File: config.mk
export PLATFORM = ihp-sg13g2
export DESIGN_NAME = tiny_riscv_mmio
export DESIGN_NICKNAME = d
export VERILOG_FILES = /design/src/rtl/tiny_riscv_mmio_pkg.sv /design/src/rtl/tiny_riscv_mmio_debounce.sv /design/src/rtl/tiny_riscv_mmio.sv
export SDC_FILE = /design/constraint.sdc
export NUM_CORES = 1
export LEC_CHECK = 0
export CELL_PAD_IN_SITES_DETAIL_PLACEMENT = 0
export CELL_PAD_IN_SITES_GLOBAL_PLACEMENT = 1
export CORE_MARGIN = 30
export CORE_UTILIZATION = 49
export DETAILED_ROUTE_END_ITERATION = 6
export DONT_BUFFER_PORTS = 1
export MAX_ROUTING_LAYER = Metal4
export PLACE_DENSITY_LB_ADDON = 0.1
export SLEW_MARGIN = 20
export SYNTH_ARGS = -nofsm -noshare
export SYNTH_HDL_FRONTEND = slang
export SYNTH_SLANG_ARGS = --single-unit
File: constraint.sdc
create_clock -name i_Clk -period 1.7 [get_ports i_Clk]
set_clock_uncertainty 0.2 [all_clocks]
set_input_delay 0.34 -clock i_Clk [delete_from_list [all_inputs] [get_ports i_Clk]]
set_output_delay 0.34 -clock i_Clk [all_outputs]
set_load 0.01 [all_outputs]
File: src/rtl/tiny_riscv_mmio_pkg.sv
// Shared definitions for the tiny_riscv_mmio block: I/O register indices,
// byte-mask expansion and the hex-to-seven-segment decoder.
package tiny_riscv_mmio_pkg;

    localparam logic [2:0] REG_LED     = 3'd0;
    localparam logic [2:0] REG_SW      = 3'd1;
    localparam logic [2:0] REG_SW_EDGE = 3'd2;
    localparam logic [2:0] REG_SEG     = 3'd3;
    localparam logic [2:0] REG_TIMER   = 3'd4;

    localparam logic [6:0] SEG_ZERO = 7'b1000000;

    function automatic logic [31:0] expand_mask(input logic [3:0] wmask);
        return {{8{wmask[3]}}, {8{wmask[2]}}, {8{wmask[1]}}, {8{wmask[0]}}};
    endfunction

    // Active-low segments, bit 6 = g down to bit 0 = a.
    function automatic logic [6:0] hex_to_seg(input logic [3:0] hex);
        logic [6:0] seg;
        case (hex)
            4'h0:    seg = 7'b1000000;
            4'h1:    seg = 7'b1111001;
            4'h2:    seg = 7'b0100100;
            4'h3:    seg = 7'b0110000;
            4'h4:    seg = 7'b0011001;
            4'h5:    seg = 7'b0010010;
            4'h6:    seg = 7'b0000010;
            4'h7:    seg = 7'b1111000;
            4'h8:    seg = 7'b0000000;
            4'h9:    seg = 7'b0010000;
            4'hA:    seg = 7'b0001000;
            4'hB:    seg = 7'b0000011;
            4'hC:    seg = 7'b1000110;
            4'hD:    seg = 7'b0100001;
            4'hE:    seg = 7'b0000110;
            4'hF:    seg = 7'b0001110;
            default: seg = 7'b1111111;
        endcase
        return seg;
    endfunction

endpackage

File: src/rtl/tiny_riscv_mmio_debounce.sv
// One switch channel: two-flop synchroniser, stability counter and the
// accepted level, plus a pulse on the cycle a 0->1 change is accepted.
module tiny_riscv_debounce #(
    parameter int DEBOUNCE_CYCLES = 250000
) (
    input  logic i_Clk,
    input  logic i_Rst_N,
    input  logic i_raw,
    output logic o_stable,
    output logic o_rise
);

    localparam int CW = $clog2(DEBOUNCE_CYCLES);
    localparam logic [CW-1:0] CNT_LAST = CW'(DEBOUNCE_CYCLES - 1);
    localparam logic [CW-1:0] CNT_ONE  = CW'(1);

    logic          sync1_r;
    logic          sync2_r;
    logic          stable_r;
    logic [CW-1:0] cnt_r;
    logic          accept_s;

    assign accept_s = (sync2_r != stable_r) && (cnt_r == CNT_LAST);
    assign o_rise   = accept_s & sync2_r;
    assign o_stable = stable_r;

    // Synchronise the raw input and accept it only after it has held for the full window.
    always_ff @(posedge i_Clk) begin
        if (!i_Rst_N) begin
            sync1_r  <= 1'b0;
            sync2_r  <= 1'b0;
            stable_r <= 1'b0;
            cnt_r    <= {CW{1'b0}};
        end else begin
            sync1_r <= i_raw;
            sync2_r <= sync1_r;
            if (sync2_r == stable_r) begin
                cnt_r <= {CW{1'b0}};
            end else if (accept_s) begin
                stable_r <= sync2_r;
                cnt_r    <= {CW{1'b0}};
            end else begin
                cnt_r <= cnt_r + CNT_ONE;
            end
        end
    end

endmodule

File: src/rtl/tiny_riscv_mmio.sv
// Splits processor accesses into RAM or peripheral register accesses and
// owns the LEDs, debounced switches, seven-segment display and cycle timer.
module tiny_riscv_mmio
    import tiny_riscv_mmio_pkg::*;
#(
    parameter int N_LED           = 4,
    parameter int N_SW            = 4,
    parameter int DEBOUNCE_CYCLES = 250000,
    parameter int IO_SEL_BIT      = 22
) (
    input  logic              i_Clk,
    input  logic              i_Rst_N,
    input  logic [31:0]       i_mem_addr,
    input  logic              i_read_strobe,
    input  logic              i_write_strobe,
    input  logic [31:0]       i_mem_wdata,
    input  logic [3:0]        i_mem_wmask,
    output logic [31:0]       o_mem_rdata,
    output logic [31:0]       o_ram_addr,
    output logic              o_ram_read_strobe,
    output logic              o_ram_write_strobe,
    output logic [31:0]       o_ram_wdata,
    output logic [3:0]        o_ram_wmask,
    input  logic [31:0]       i_ram_rdata,
    input  logic [N_SW-1:0]   i_Switch,
    output logic [N_LED-1:0]  o_LED,
    output logic [6:0]        o_Segment1,
    output logic [6:0]        o_Segment2
);

    logic              io_sel_s;
    logic [2:0]        reg_idx_s;
    logic              io_wr_s;
    logic [31:0]       wm_s;
    logic [31:0]       rd_mux_s;
    logic [N_SW-1:0]   edge_clr_s;
    logic [N_SW-1:0]   stable_s;
    logic [N_SW-1:0]   rise_s;
    logic              unused_wmask_s;

    logic [N_LED-1:0]  led_r;
    logic [7:0]        seg_r;
    logic [N_SW-1:0]   sw_edge_r;
    logic [31:0]       timer_r;
    logic [31:0]       io_rdata_r;
    logic              io_flag_r;
    logic [6:0]        seg1_r;
    logic [6:0]        seg2_r;

    assign io_sel_s  = i_mem_addr[IO_SEL_BIT];
    assign reg_idx_s = i_mem_addr[4:2];
    assign io_wr_s   = i_write_strobe & io_sel_s;
    assign wm_s      = expand_mask(i_mem_wmask);
    assign unused_wmask_s = ^wm_s;

    assign o_ram_addr         = i_mem_addr;
    assign o_ram_read_strobe  = i_read_strobe & ~io_sel_s;
    assign o_ram_write_strobe = i_write_strobe & ~io_sel_s;
    assign o_ram_wdata        = i_mem_wdata;
    assign o_ram_wmask        = i_mem_wmask;

    assign o_mem_rdata = io_flag_r ? io_rdata_r : i_ram_rdata;
    assign o_LED       = led_r;
    assign o_Segment1  = seg1_r;
    assign o_Segment2  = seg2_r;

    genvar g;
    generate
        for (g = 0; g < N_SW; g++) begin : g_sw
            tiny_riscv_debounce #(
                .DEBOUNCE_CYCLES(DEBOUNCE_CYCLES)
            ) u_debounce (
                .i_Clk   (i_Clk),
                .i_Rst_N (i_Rst_N),
                .i_raw   (i_Switch[g]),
                .o_stable(stable_s[g]),
                .o_rise  (rise_s[g])
            );
        end
    endgenerate

    // I/O read data mux; narrow registers are zero-extended.
    always_comb begin
        rd_mux_s = 32'd0;
        case (reg_idx_s)
            REG_LED:     rd_mux_s = 32'(led_r);
            REG_SW:      rd_mux_s = 32'(stable_s);
            REG_SW_EDGE: rd_mux_s = 32'(sw_edge_r);
            REG_SEG:     rd_mux_s = {24'd0, seg_r};
            REG_TIMER:   rd_mux_s = timer_r;
            default:     rd_mux_s = 32'd0;
        endcase
    end

    // Write-1-to-clear bits for the sticky edge flags, honouring byte enables.
    always_comb begin
        edge_clr_s = {N_SW{1'b0}};
        if (io_wr_s && (reg_idx_s == REG_SW_EDGE)) begin
            edge_clr_s = i_mem_wdata[N_SW-1:0] & wm_s[N_SW-1:0];
        end else begin
            edge_clr_s = {N_SW{1'b0}};
        end
    end

    // Peripheral state; reads sample pre-write values, and a new edge beats a clear.
    always_ff @(posedge i_Clk) begin
        if (!i_Rst_N) begin
            led_r      <= {N_LED{1'b0}};
            seg_r      <= 8'd0;
            sw_edge_r  <= {N_SW{1'b0}};
            timer_r    <= 32'd0;
            io_rdata_r <= 32'd0;
            io_flag_r  <= 1'b0;
            seg1_r     <= SEG_ZERO;
            seg2_r     <= SEG_ZERO;
        end else begin
            timer_r <= timer_r + 32'd1;
            if (i_read_strobe) begin
                io_flag_r <= io_sel_s;
                if (io_sel_s) begin
                    io_rdata_r <= rd_mux_s;
                end
            end
            if (io_wr_s && (reg_idx_s == REG_LED)) begin
                led_r <= (led_r & ~wm_s[N_LED-1:0]) | (i_mem_wdata[N_LED-1:0] & wm_s[N_LED-1:0]);
            end
            if (io_wr_s && (reg_idx_s == REG_SEG)) begin
                seg_r <= (seg_r & ~wm_s[7:0]) | (i_mem_wdata[7:0] & wm_s[7:0]);
            end
            sw_edge_r <= (sw_edge_r & ~edge_clr_s) | rise_s;
            seg1_r    <= hex_to_seg(seg_r[7:4]);
            seg2_r    <= hex_to_seg(seg_r[3:0]);
        end
    end

endmodule

==> summary.md, run 1 <==
The sum of net half-perimeters after detailed placement was 21,500 µm; the number of inserted diodes was 0. For this design the ratio of total power to cell area is 520 mW/mm². Flip-flop and latch count after synthesis: 179. After detailed placement, the total cell area comes to 0.0175 mm². The relative area change from synthesis to final layout works out to 17.2%. The data required time of the worst path was 1.74 ns; the number of vias after detailed routing was 6,494. After technology mapping, the gate count stands at 983. The width of the die is 245 µm. The maximum net fanout on the critical path came out at 8. The floorplan has 48 rows.

TritonCTS built the clock tree. In the routed layout, each cell is associated on average with a via count of 5.44. Dividing the detail-routed wire length by the instance count gives 23.9 µm.

The commonest register cell after synthesis is sg13g2_dfrbpq_1. Setup repair after global routing left no endpoint under its margin. The final reports fail on max-fanout violations. The most used standard cell by instance count after synthesis was sg13g2_dfrbpq_1. Startpoint kind of the worst setup timing path: a register.

The flow ran to the end, but the final reports show violations. For this run, the top clock speed supported by timing is 626 MHz. The final count of negative-setup-slack endpoints was 0; the worst hold slack was 0.0218 ns.

The number of antenna violations at the first check in global routing is 1. The number of clock buffers added by TritonCTS is 49. The warning count from the yosys run came out at 1. For the global route total overflow, the log shows 0. Counting along the longest clock path gives a buffer depth of 3. The logs give 5 for the maximum level of the CTS H-tree and 0.0598 mm² for the die area. The slew at the pin closest to its max-slew limit was 0.353 ns; the fraction of the yosys area taken by sequential cells was 52.6%.

Once the floorplan was initialized, standard cells occupied 50.0% of the core. The number of violations of the max-capacitance limit is 0. Start-to-end type of the worst setup path: register to register.

At the end of routability-driven placement, the weighted congestion stood at 0.659. The height of the die is 245 µm. The synthesized design devotes to its leading area cell type 52.6% of total area. The placeable core region is 0.0334 mm², and the number of placed I/O pins is 228.

For this run, the detailed router's first-pass iteration total came to 4. The run gives 198 as the violation count after the first detailed-route iteration. The count of nets left with antenna violations once routing finished came out at 0. The filler cells instantiated in the layout total 1,784.

For this run, the post-layout net count is 1,291. The maximum number of pins on one net before global-route repair is 18, and the per-instance average area after synthesis is 17.0 µm². The via count of the first global-routing pass is 7,036, and the number of port buffers is 0. In this run the tightest slew margin relative to its limit is 85.9%. Summed over all failing endpoints, the final setup total negative slack is 0 ns. Across every metal layer, demand over resource in global routing totals 8.97%. The worst ir drop on vdd was 8.83 mV. Counting distinct cell types in the post-synthesis netlist gives 35.

The max-fanout violation count came out at 1. Sorting the synthesized cells by how often they occur yields sg13g2_dfrbpq_1, sg13g2_nor2_1, sg13g2_buf_1. The number of hold violations in the final report came out at 0. The worst setup path is captured at a register.

The design received a total of 0 well taps at floorplan. Global-route wire length before repair: 45,100 µm. The DRC violation count after routing is 0.

CTS placed an instance of sg13g2_buf_8 at the clock tree root. After layout, the worst path uses 93.9% of the clock period. The clock-pin transition on the worst setup and hold timing paths works out to 0.03 ns.

The synthesized netlist occupies a cell area of 0.0167 mm². The leakage power figure is 0.956 µW. Worst hold path class: primary input to register. The latest clock arrival within the worst-skew pair is 0.38 ns. The tools report the final-report max-slew violation count as 0. In the final layout, the share of cells above drive strength 1 is 6.28%. The clock net sink count came out at 179. At the worst endpoint, the arrival time is 1.64 ns. In the post-synthesis netlist, the biggest area contributors are sg13g2_dfrbpq_1, sg13g2_nor2_1, sg13g2_buf_1. The time the worst path needs with I/O delays and setup was 1.60 ns. The cell accounting for the most synthesized area was sg13g2_dfrbpq_1. Summed area of non-filler cells in the final layout: 0.0196 mm². Final routed wirelength across all metal layers: 28,500 µm.
==> per-layer routing <==
layer	track usage, %	routed length, µm	vias up
Metal1	-	-	3597
Metal2	15.0	14900	2828
Metal3	11.2	13300	69
Metal4	0.0736	356	0
Metal5	-	0	-
==> critical path, cell delays in order (launching register included) <==
cell and delay [ns]:
sg13g2_dfrbpq_1 0.24, sg13g2_nand4_1 0.14, sg13g2_buf_4 0.11, sg13g2_nor4_2 0.17, sg13g2_buf_8 0.12, sg13g2_buf_1 0.13
sg13g2_nand4_1 0.15, sg13g2_xor2_1 0.13, sg13g2_nor2_1 0.07
==> cell usage in the layout (no fill, tap or decap), types with 4 or more instances in the layout <==
cell / count
sg13g2_mux2_1: 37
sg13g2_or2_1: 5
sg13g2_dlygate4sd3_1: 27
sg13g2_nand2_1: 59
sg13g2_buf_1: 59
sg13g2_xor2_1: 53
sg13g2_a22oi_1: 35
sg13g2_buf_2: 10
sg13g2_nand2b_1: 23
sg13g2_and3_1: 4
sg13g2_dfrbpq_1: 178
sg13g2_xnor2_1: 46
sg13g2_tiehi: 179
sg13g2_nor2b_1: 11
sg13g2_a221oi_1: 4
sg13g2_buf_16: 16
sg13g2_nor4_1: 16
sg13g2_and2_1: 20
sg13g2_inv_1: 42
sg13g2_or3_1: 5
sg13g2_a21oi_1: 32
sg13g2_nand4_1: 28
sg13g2_buf_8: 37
sg13g2_o21ai_1: 25
sg13g2_nand3_1: 45
sg13g2_nor2_1: 157
sg13g2_nor3_1: 18
sg13g2_nand3b_1: 4
==> state kept, by name, summed over array words and instances, names as in the netlist <==
register                  flops
timer_r                      32
o_Segment2                    7
io_flag_r                     1
io_rdata_r                   32
g_sw.u_debounce.o_stable      4
g_sw.u_debounce.cnt_r        72
o_LED                         4
g_sw.u_debounce.sync2_r       4
seg_r                         8
o_Segment1                    7
sw_edge_r                     4
g_sw.u_debounce.sync1_r       4
==> power breakdown <==
part           switching [µW]  total [µW]  internal (µW)
sequential               22.1        5760           5740
clock                    1330        4150           2810
combinational             161         274            113
==> kinds of logic (layout without fill, tap and decap cells) <==
logic type	Yosys count	after routing	share of synthesized area (%)
DFF	179	179	52.6
other	1	179	0.0435
buffers and inverters	159	192	7.33
and+or+nand+nor	406	406	20.9
muxes	39	39	4.48
AOI/OAI and AO/OA	100	100	6.06
xor gates and xnor gates	99	99	8.61
==> metrics by stage <==
stage | utilization [%] | power, µW | std cells | setup slack (ns)
floorplan | - | 6040 | 1161 | 0.203
global placement | 52.4 | 6030 | 1099 | 0.102
detailed placement | 52.4 | 6030 | 1099 | 0.0903
CTS | 58.4 | 10200 | 1187 | 0.0122
global route | 58.6 | 10500 | 1194 | 0.00466
finish | 58.6 | 10200 | 1194 | 0.103
==> what timing repair did <==
| item | CTS | global route |
|---|---|---|
| setup buffers | 0 | 4 |
| gates resized for setup | 0 | 2 |
| hold buffers | 26 | 1 |
| endpoints found under the hold margin | 40 | 1 |
| endpoints found under the setup margin | 0 | 22 |
==> layout make-up <==
cell class                 instances  area, µm²  area share [%]
inverter                          29        158           0.807
multi-input combinational        644       6690            34.2
tie                              179       1300            6.64
sequential                       179       8770            44.8
timing repair buffer             101       1070            5.46
clock buffer                      49       1500            7.69
clock inverter                    13       70.8           0.362
==> path summary, 6_finish.rpt <==
kind	start	end	slack, ns	cells after the start
min reg2reg	g_sw[2].u_debounce.sync1_r	g_sw[2].u_debounce.sync2_r	0.06	1
max	timer_r[0]	timer_r[20]	0.10	8
max reg2reg	timer_r[0]	timer_r[20]	0.10	8
min	i_mem_addr[2]	seg_r[2]	0.02	4
Note: power is estimated with default switching activity, not from simulation.
==> run 2: changes to the inputs <==
- CORE_MARGIN: 30 -> 20
- CORE_UTILIZATION: 49 -> 50
- CTS_BUF_LIST: unset -> sg13g2_buf_4 sg13g2_buf_8
==> summary.md, run 2 (synthesized netlist as in run 1, its figures left out) <==
The tools report the summed area of non-filler cells in the final layout as 0.0191 mm² (-2.5%). The violation count after the first detailed-route iteration is 279 (+41%), and the relative area change from synthesis to final layout is 14.2%. Among cell families on the critical path, the largest total delay comes from buffers and inverters.

The run gives 0 (unchanged) as the final-report max-slew violation count. The tools report the count of placed standard cells including taps as 1,103 (+0.36%). The run gives 0.0324 mm² (-2.9%) as the placeable core region. The library cells used most frequently in the layout, excluding fill and tap cells, are sg13g2_tiehi, sg13g2_dfrbpq_1, sg13g2_nor2_1, sg13g2_buf_1, sg13g2_nand2_1. For the final setup slack of the worst path, the log shows 0.149 ns (+0.0456 ns). The startpoint identified for the worst hold timing path is i_mem_addr[4]. The number of detailed-routing iterations run before antenna repair is 4 (unchanged), and the width of the die is 223 µm (-8.9%). Tap cell instance count: 0 (unchanged).

The headroom to the max-slew limit was 85.5% (-0.41 points); the final count of negative-setup-slack endpoints was 0 (unchanged). The final-stage net count was 1,285 (-0.46%). The library cell used most frequently in the layout, excluding fill and tap cells, is sg13g2_tiehi. The logs give 17 (-1) for the maximum number of pins on one net before global-route repair and 0 (unchanged) for the number of violations of the max-capacitance limit. The routed length on Metal2 is 14,000 µm (-5.8%), and the average wire per cell in the routed design is 23.0 µm (-3.6%). The clock-pin transition on the worst setup and hold timing paths was 0.03 ns (about the same). STA classifies the critical path startpoint as a register. For the max-fanout violation count, the log shows 1 (unchanged). The clock net sink count came out at 179 (unchanged). The root buffer cell chosen for the clock tree is sg13g2_buf_8.

TritonCTS built the clock tree. The number of hold violations in the final report is 0 (unchanged). The logs give 228 (unchanged) for the number of placed I/O pins and 10.3% (+1.4 points) for the total routing usage reported by global routing. The run gives 0 (unchanged) as the global route total overflow.

The number of buffers added by the clock tree synthesis step came out at 49 (unchanged). STA classifies the critical path endpoint as an output pin. The checks that failed: max-fanout violations.

The global-route wire length before repair came out at 43,100 µm (-4.4%). The final total negative setup slack was 0 ns (unchanged). The worst hold path belongs to the class primary input to register. The maximum net fanout on the critical path works out to 8 (unchanged).

The post-place instance area was 0.0175 mm² (about the same). The slew at the pin closest to its max-slew limit was 0.363 ns (+0.0104 ns); the final-layout fill cell count was 1,703 (-4.5%). The number of flip-flops in the largest register works out to 72 (unchanged).

The final routed wirelength across all metal layers was 27,300 µm (-4.1%); the DRC violation count after routing was 0 (unchanged). For the number of antenna violations at the first check in global routing, the log shows 0 (-1). The via count of the first global-routing pass was 6,954 (-1.2%); the data arrival time of the critical path was 1.01 ns (-0.63 ns). The time the worst path needs with I/O delays and setup is 1.55 ns (-0.0456 ns).

Start point of the critical path: io_flag_r. The worst ir drop on vdd was 7.86 mV (-11%); the number of nets with antenna violations after routing was 0 (unchanged). Number of buffers and inverters on the critical path: 2 (-1). The sum of net half-perimeters after detailed placement is 20,200 µm (-6.0%). The height of the die came out at 223 µm (-8.9%). The logs give 0.115 ns (+0.0249 ns) for the pre-CTS setup slack and 0.694 (+5.3%) for the global placement routability congestion. The initial core utilization is 51.5% (+1.5 points).

The data required time of the worst path was 1.16 ns (-0.58 ns); the number of vias per cell was 5.51 (+1.3%). Traced cell by cell, the critical path runs through buf_4 -> buf_2 -> mux2_1. The share of layout cells above drive strength 1 was 6.23% (-0.052 points); the die area was 0.0496 mm² (-17%). Setup repair after global routing left no endpoint under its margin.

The number of core rows is 47 (-2.1%). The delay of the slowest cell on the worst path is 0.22 ns (-0.02 ns), and the maximum buffer depth of the clock tree is 3 (unchanged). The fmax is 645 MHz (+2.9%), and the number of port buffers is 0 (unchanged). The register with the most flip-flops in the final layout is g_sw.u_debounce.cnt_r. The largest registers in the layout are g_sw.u_debounce.cnt_r: 72 flops, io_rdata_r: 32 flops, timer_r: 32 flops. The number of vias after detailed routing was 6,544 (+0.77%). The Metal3 layer wire length in the routed design was 12,900 µm (-3.0%); the power density relative to cell area was 492 mW/mm² (-5.5%). For the maximum level of the CTS H-tree, the log shows 5 (unchanged). The run gives 0.31 ns (-0.07 ns) as the latest clock arrival within the worst-skew pair.

The setup path with the least slack is of type register to output pin. The number of inserted diodes was 0 (unchanged). The logs give 1,188 (-0.50%) for the count of non-filler cells in the finished layout and 9380 µW (-7.9%) for the overall power of the completed layout. Final clock period utilization by the worst path: 91.3% (-2.7 points).

Leakage power figure: 0.920 µW (-3.8%). The routed wire length on Metal4 is 450 µm (+26%). Slowest cell on the critical path: sg13g2_dfrbpq_2. The worst register-to-register path begins at g_sw[1].u_debounce.cnt_r[0]. The flow ran to the end, but the final reports show violations.
-- run 2: changes by cell type in the layout (fill, tap and decap cells not counted), sizes merged --
cell | before | now
buf | 123 | 125
dlygate4sd3 | 27 | 19
-- run 2: worst paths after layout --
check | endpoint | slack [ns] | cells past startpoint
worst max-delay path | o_mem_rdata[23] | 0.15 | 3
worst min-delay path | io_rdata_r[1] | 0.005 | 3
worst max register to register | g_sw[1].u_debounce.cnt_r[11] | 0.18 | 6
worst min register to register | g_sw[2].u_debounce.sync2_r | 0.06 | 1
-- run 2: per-stage QoR --
stage	hold WS (ns)	util, %
finish	0.00512	58.8
global route	0.00788	58.8
CTS	0.000298	58.7
detailed placement	0.0539	54.0
global placement	0.0516	54.0
floorplan	0.0490	-
-- run 2: power breakdown --
part | switching (µW) | internal (µW)
Clock | 1230 | 2130
Sequential | 17.8 | 5730
Combinational | 159 | 107
Total | 1400 | 7970
-- run 2: cell type report --
cell class | instances | area, µm² | area share (%)
flip-flops and latches | 179 | 8770 | 46.0
repair buffers | 95 | 922 | 4.83
tie cells | 179 | 1300 | 6.81
clock buffers | 49 | 1160 | 6.06
clock inverters | 13 | 70.8 | 0.371
inverters | 29 | 158 | 0.828
multi-input cells | 644 | 6690 | 35.1
-- run 2: routing by layer --
layer / GRT usage (%) / part of all wire, %
Metal5: - / 0
Metal4: 0.197 / 1.6
Metal3: 13.0 / 47
Metal2: 17.1 / 51
-- run 2: worst reg2reg max path, stage by stage, from the launching register on --
cell and delay (ns):
sg13g2_dfrbpq_1 0.23, sg13g2_nand4_1 0.20, sg13g2_nor4_2 0.31, sg13g2_buf_1 0.16, sg13g2_nand3_1 0.13, sg13g2_xor2_1 0.13
sg13g2_nor2_1 0.06
-- run 2: repair_timing --
item | CTS | global route
hold buffers | 19 | 0
endpoints found under the setup margin | 0 | 24
resized for setup | 0 | 3
setup buffers | 0 | 2
hold endpoints to repair | 34 | 0
==> run 3: changes to the inputs <==
- PLACE_DENSITY: unset -> 0.94
- PLACE_DENSITY_LB_ADDON: 0.1 -> unset
- SETUP_SLACK_MARGIN: unset -> 0.02
==> summary.md, run 3 (synthesized netlist as in run 1, its figures left out) <==
The average wire per cell in the routed design was 23.0 µm (about the same); the placeable core region was 0.0324 mm² (unchanged). The critical path in this run is classified as register to output pin. The tap cell instance count was 0 (unchanged). The headroom to the max-slew limit is 86.3% (+0.75 points). The power density relative to cell area was 492 mW/mm² (about the same); the number of flip-flops in the largest register was 72 (unchanged).

The slew at the pin closest to its max-slew limit was 0.344 ns (-0.0188 ns). From synthesis to final layout, the design area changed by 14.0%. The count of cells along the worst register-to-register path came out at 7 (+1).

Setup repair after global routing left no endpoint under its margin. The time the worst path needs with I/O delays and setup came out at 1.56 ns (+0.00670 ns). The latest clock arrival within the worst-skew pair is 0.30 ns (about the same). The worst hold path class was primary input to register. The maximum net fanout on the critical path works out to 8 (unchanged).

The final count of negative-setup-slack endpoints came out at 0 (unchanged). The run gives 0 (unchanged) as the number of hold violations in the final report. The worst hold path cell count was 3 (unchanged); the clock-pin transition on the worst setup and hold timing paths was 0.03 ns (about the same). For the maximum level of the CTS H-tree, the log shows 5 (unchanged). The number of detailed-routing iterations run before antenna repair was 4 (unchanged); the count of non-filler cells in the finished layout was 1,187 (-0.084%).

Sequential cell area in the final layout: 0.00877 mm² (unchanged). The run finished, with violations left. The number of port buffers was 0 (unchanged).

The tools report the multi-input combinational cell area as 0.00669 mm² (unchanged). Count of placed standard cells including taps: 1,103 (unchanged). The Metal3 layer wire length in the routed design was 11,800 µm (-8.2%); the number of buffers added by the clock tree synthesis step was 49 (unchanged). The logs give 787 µm (+75%) for the routed wire length on Metal4 and 17 (unchanged) for the maximum number of pins on one net before global-route repair. The final-layout fill cell count is 1,707 (+0.23%).

The logs give 228 (unchanged) for the number of placed I/O pins and 0.152 ns (+0.0370 ns) for the pre-CTS setup slack. For the data required time of the worst path, the log shows 1.16 ns (about the same). The global placement routability congestion was 0.642 (-7.5%); the height of the die was 223 µm (unchanged). Category of the worst setup path capture point: an output pin. The tools report the number of violations of the max-capacitance limit as 0 (unchanged). For the die area, the log shows 0.0496 mm² (unchanged). For the post-route core utilization, the log shows 58.7% (-0.12 points).

For the global route total overflow, the log shows 0 (unchanged). For the final routed wirelength across all metal layers, the log shows 27,300 µm (about the same). Leaving out fill and tap cells, the most frequent cell in the layout is sg13g2_tiehi.

The tools report the final-stage net count as 1,284 (-0.078%). The share of layout cells above drive strength 1 was 5.56% (-0.67 points); the total routing usage reported by global routing was 10.2% (-0.10 points). TritonCTS built the clock tree. The run gives 6,490 (-0.83%) as the number of vias after detailed routing. The number of antenna violations at the first check in global routing was 0 (unchanged); the global-route wire length before repair was 43,000 µm (-0.32%). The clock net sink count is 179 (unchanged). The violation count after the first detailed-route iteration is 209 (-25%).

The run gives 51.5% (unchanged) as the initial core utilization. The data arrival time of the critical path was 1.02 ns (about the same); the via count of the first global-routing pass was 6,866 (-1.3%). The final setup slack of the worst path was 0.142 ns (-0.00670 ns); the final total negative setup slack was 0 ns (unchanged).

For the maximum buffer depth of the clock tree, the log shows 3 (unchanged). The checks that failed: max-fanout violations. The number of core rows was 47 (unchanged). Fmax: 642 MHz (-0.43%). The worst ir drop on vdd was 6.98 mV (-11%). In the final layout, the registers with the most flip-flops are g_sw.u_debounce.cnt_r: 72 flops, io_rdata_r: 32 flops, timer_r: 32 flops.

The register with the most flip-flops in the final layout is g_sw.u_debounce.cnt_r. The DRC violation count after routing is 0 (unchanged). Number of vias per cell: 5.47 (-0.74%).

The final clock period utilization by the worst path is 91.7% (+0.39 points). The tree is rooted in a sg13g2_buf_8. The sum of net half-perimeters after detailed placement was 20,700 µm (+2.6%); the final-report max-slew violation count was 0 (unchanged). The tools report the number of inserted diodes as 0 (unchanged). In the layout the commonest cells are sg13g2_tiehi, sg13g2_dfrbpq_1, sg13g2_nor2_1, sg13g2_buf_1, sg13g2_nand2_1. STA classifies the critical path startpoint as a register.

The leakage power figure was 0.925 µW (+0.54%); the routed length on Metal2 was 14,700 µm (+5.1%). The width of the die was 223 µm (unchanged); the number of nets with antenna violations after routing was 0 (unchanged). For the max-fanout violation count, the log shows 1 (unchanged).
[run 3: area by class of cell]
class,count,area share (%)
tie cells,179,6.83
clock buffers,49,6.08
inverters,29,0.830
multi-input cells,644,35.2
flip-flops and latches,179,46.1
clock inverters,13,0.372
repair buffers,94,4.64
[run 3: worst paths after layout]
| path | startpoint | slack (ns) | endpoint |
|---|---|---|---|
| max | io_flag_r | 0.14 | o_mem_rdata[0] |
| min | i_mem_addr[3] | 0.02 | io_rdata_r[0] |
| max reg2reg | timer_r[0] | 0.17 | timer_r[20] |
| min reg2reg | g_sw[1].u_debounce.sync1_r | 0.07 | g_sw[1].u_debounce.sync2_r |
[run 3: per-layer routing]
metal | share of wire (%) | GRT usage, % | up-vias
Metal2 | 54 | 18.4 | 2804
Metal3 | 43 | 11.7 | 106
Metal4 | 2.9 | 0.224 | 0
Metal1 | - | - | 3580
Metal5 | 0 | - | -
[run 3: worst max-delay path: stages, from the launching register on]
cell and delay [ns]:
sg13g2_dfrbpq_2 0.23, sg13g2_buf_4 0.15, sg13g2_buf_4 0.14, sg13g2_mux2_1 0.20
[run 3: timing repair]
| action | 4_1_cts | 5_1_grt |
|---|---|---|
| gates resized for setup | 2 | 2 |
| pin swaps | 0 | 1 |
| hold buffers | 19 | 0 |
| setup buffers | 0 | 1 |
| setup endpoints to repair | 9 | 22 |
| hold endpoints to repair | 32 | 0 |
[run 3: per-stage QoR]
| step | instance area (µm²) | hold WS, ns | total power [µW] |
|---|---|---|---|
| floorplan | 18000 | 0.0490 | 6040 |
| global route | 19000 | 0.0130 | 9620 |
| CTS | 19000 | 0.00611 | 9400 |
| detailed placement | 17400 | 0.0627 | 6020 |
| global placement | 17400 | 0.0524 | 6020 |
| finish | 19000 | 0.0169 | 9350 |
[run 3: power by group]
part / switching (µW) / internal [µW] / total, µW
logic: 155 / 104 / 259
clock network: 1210 / 2130 / 3340
registers: 20.4 / 5740 / 5760
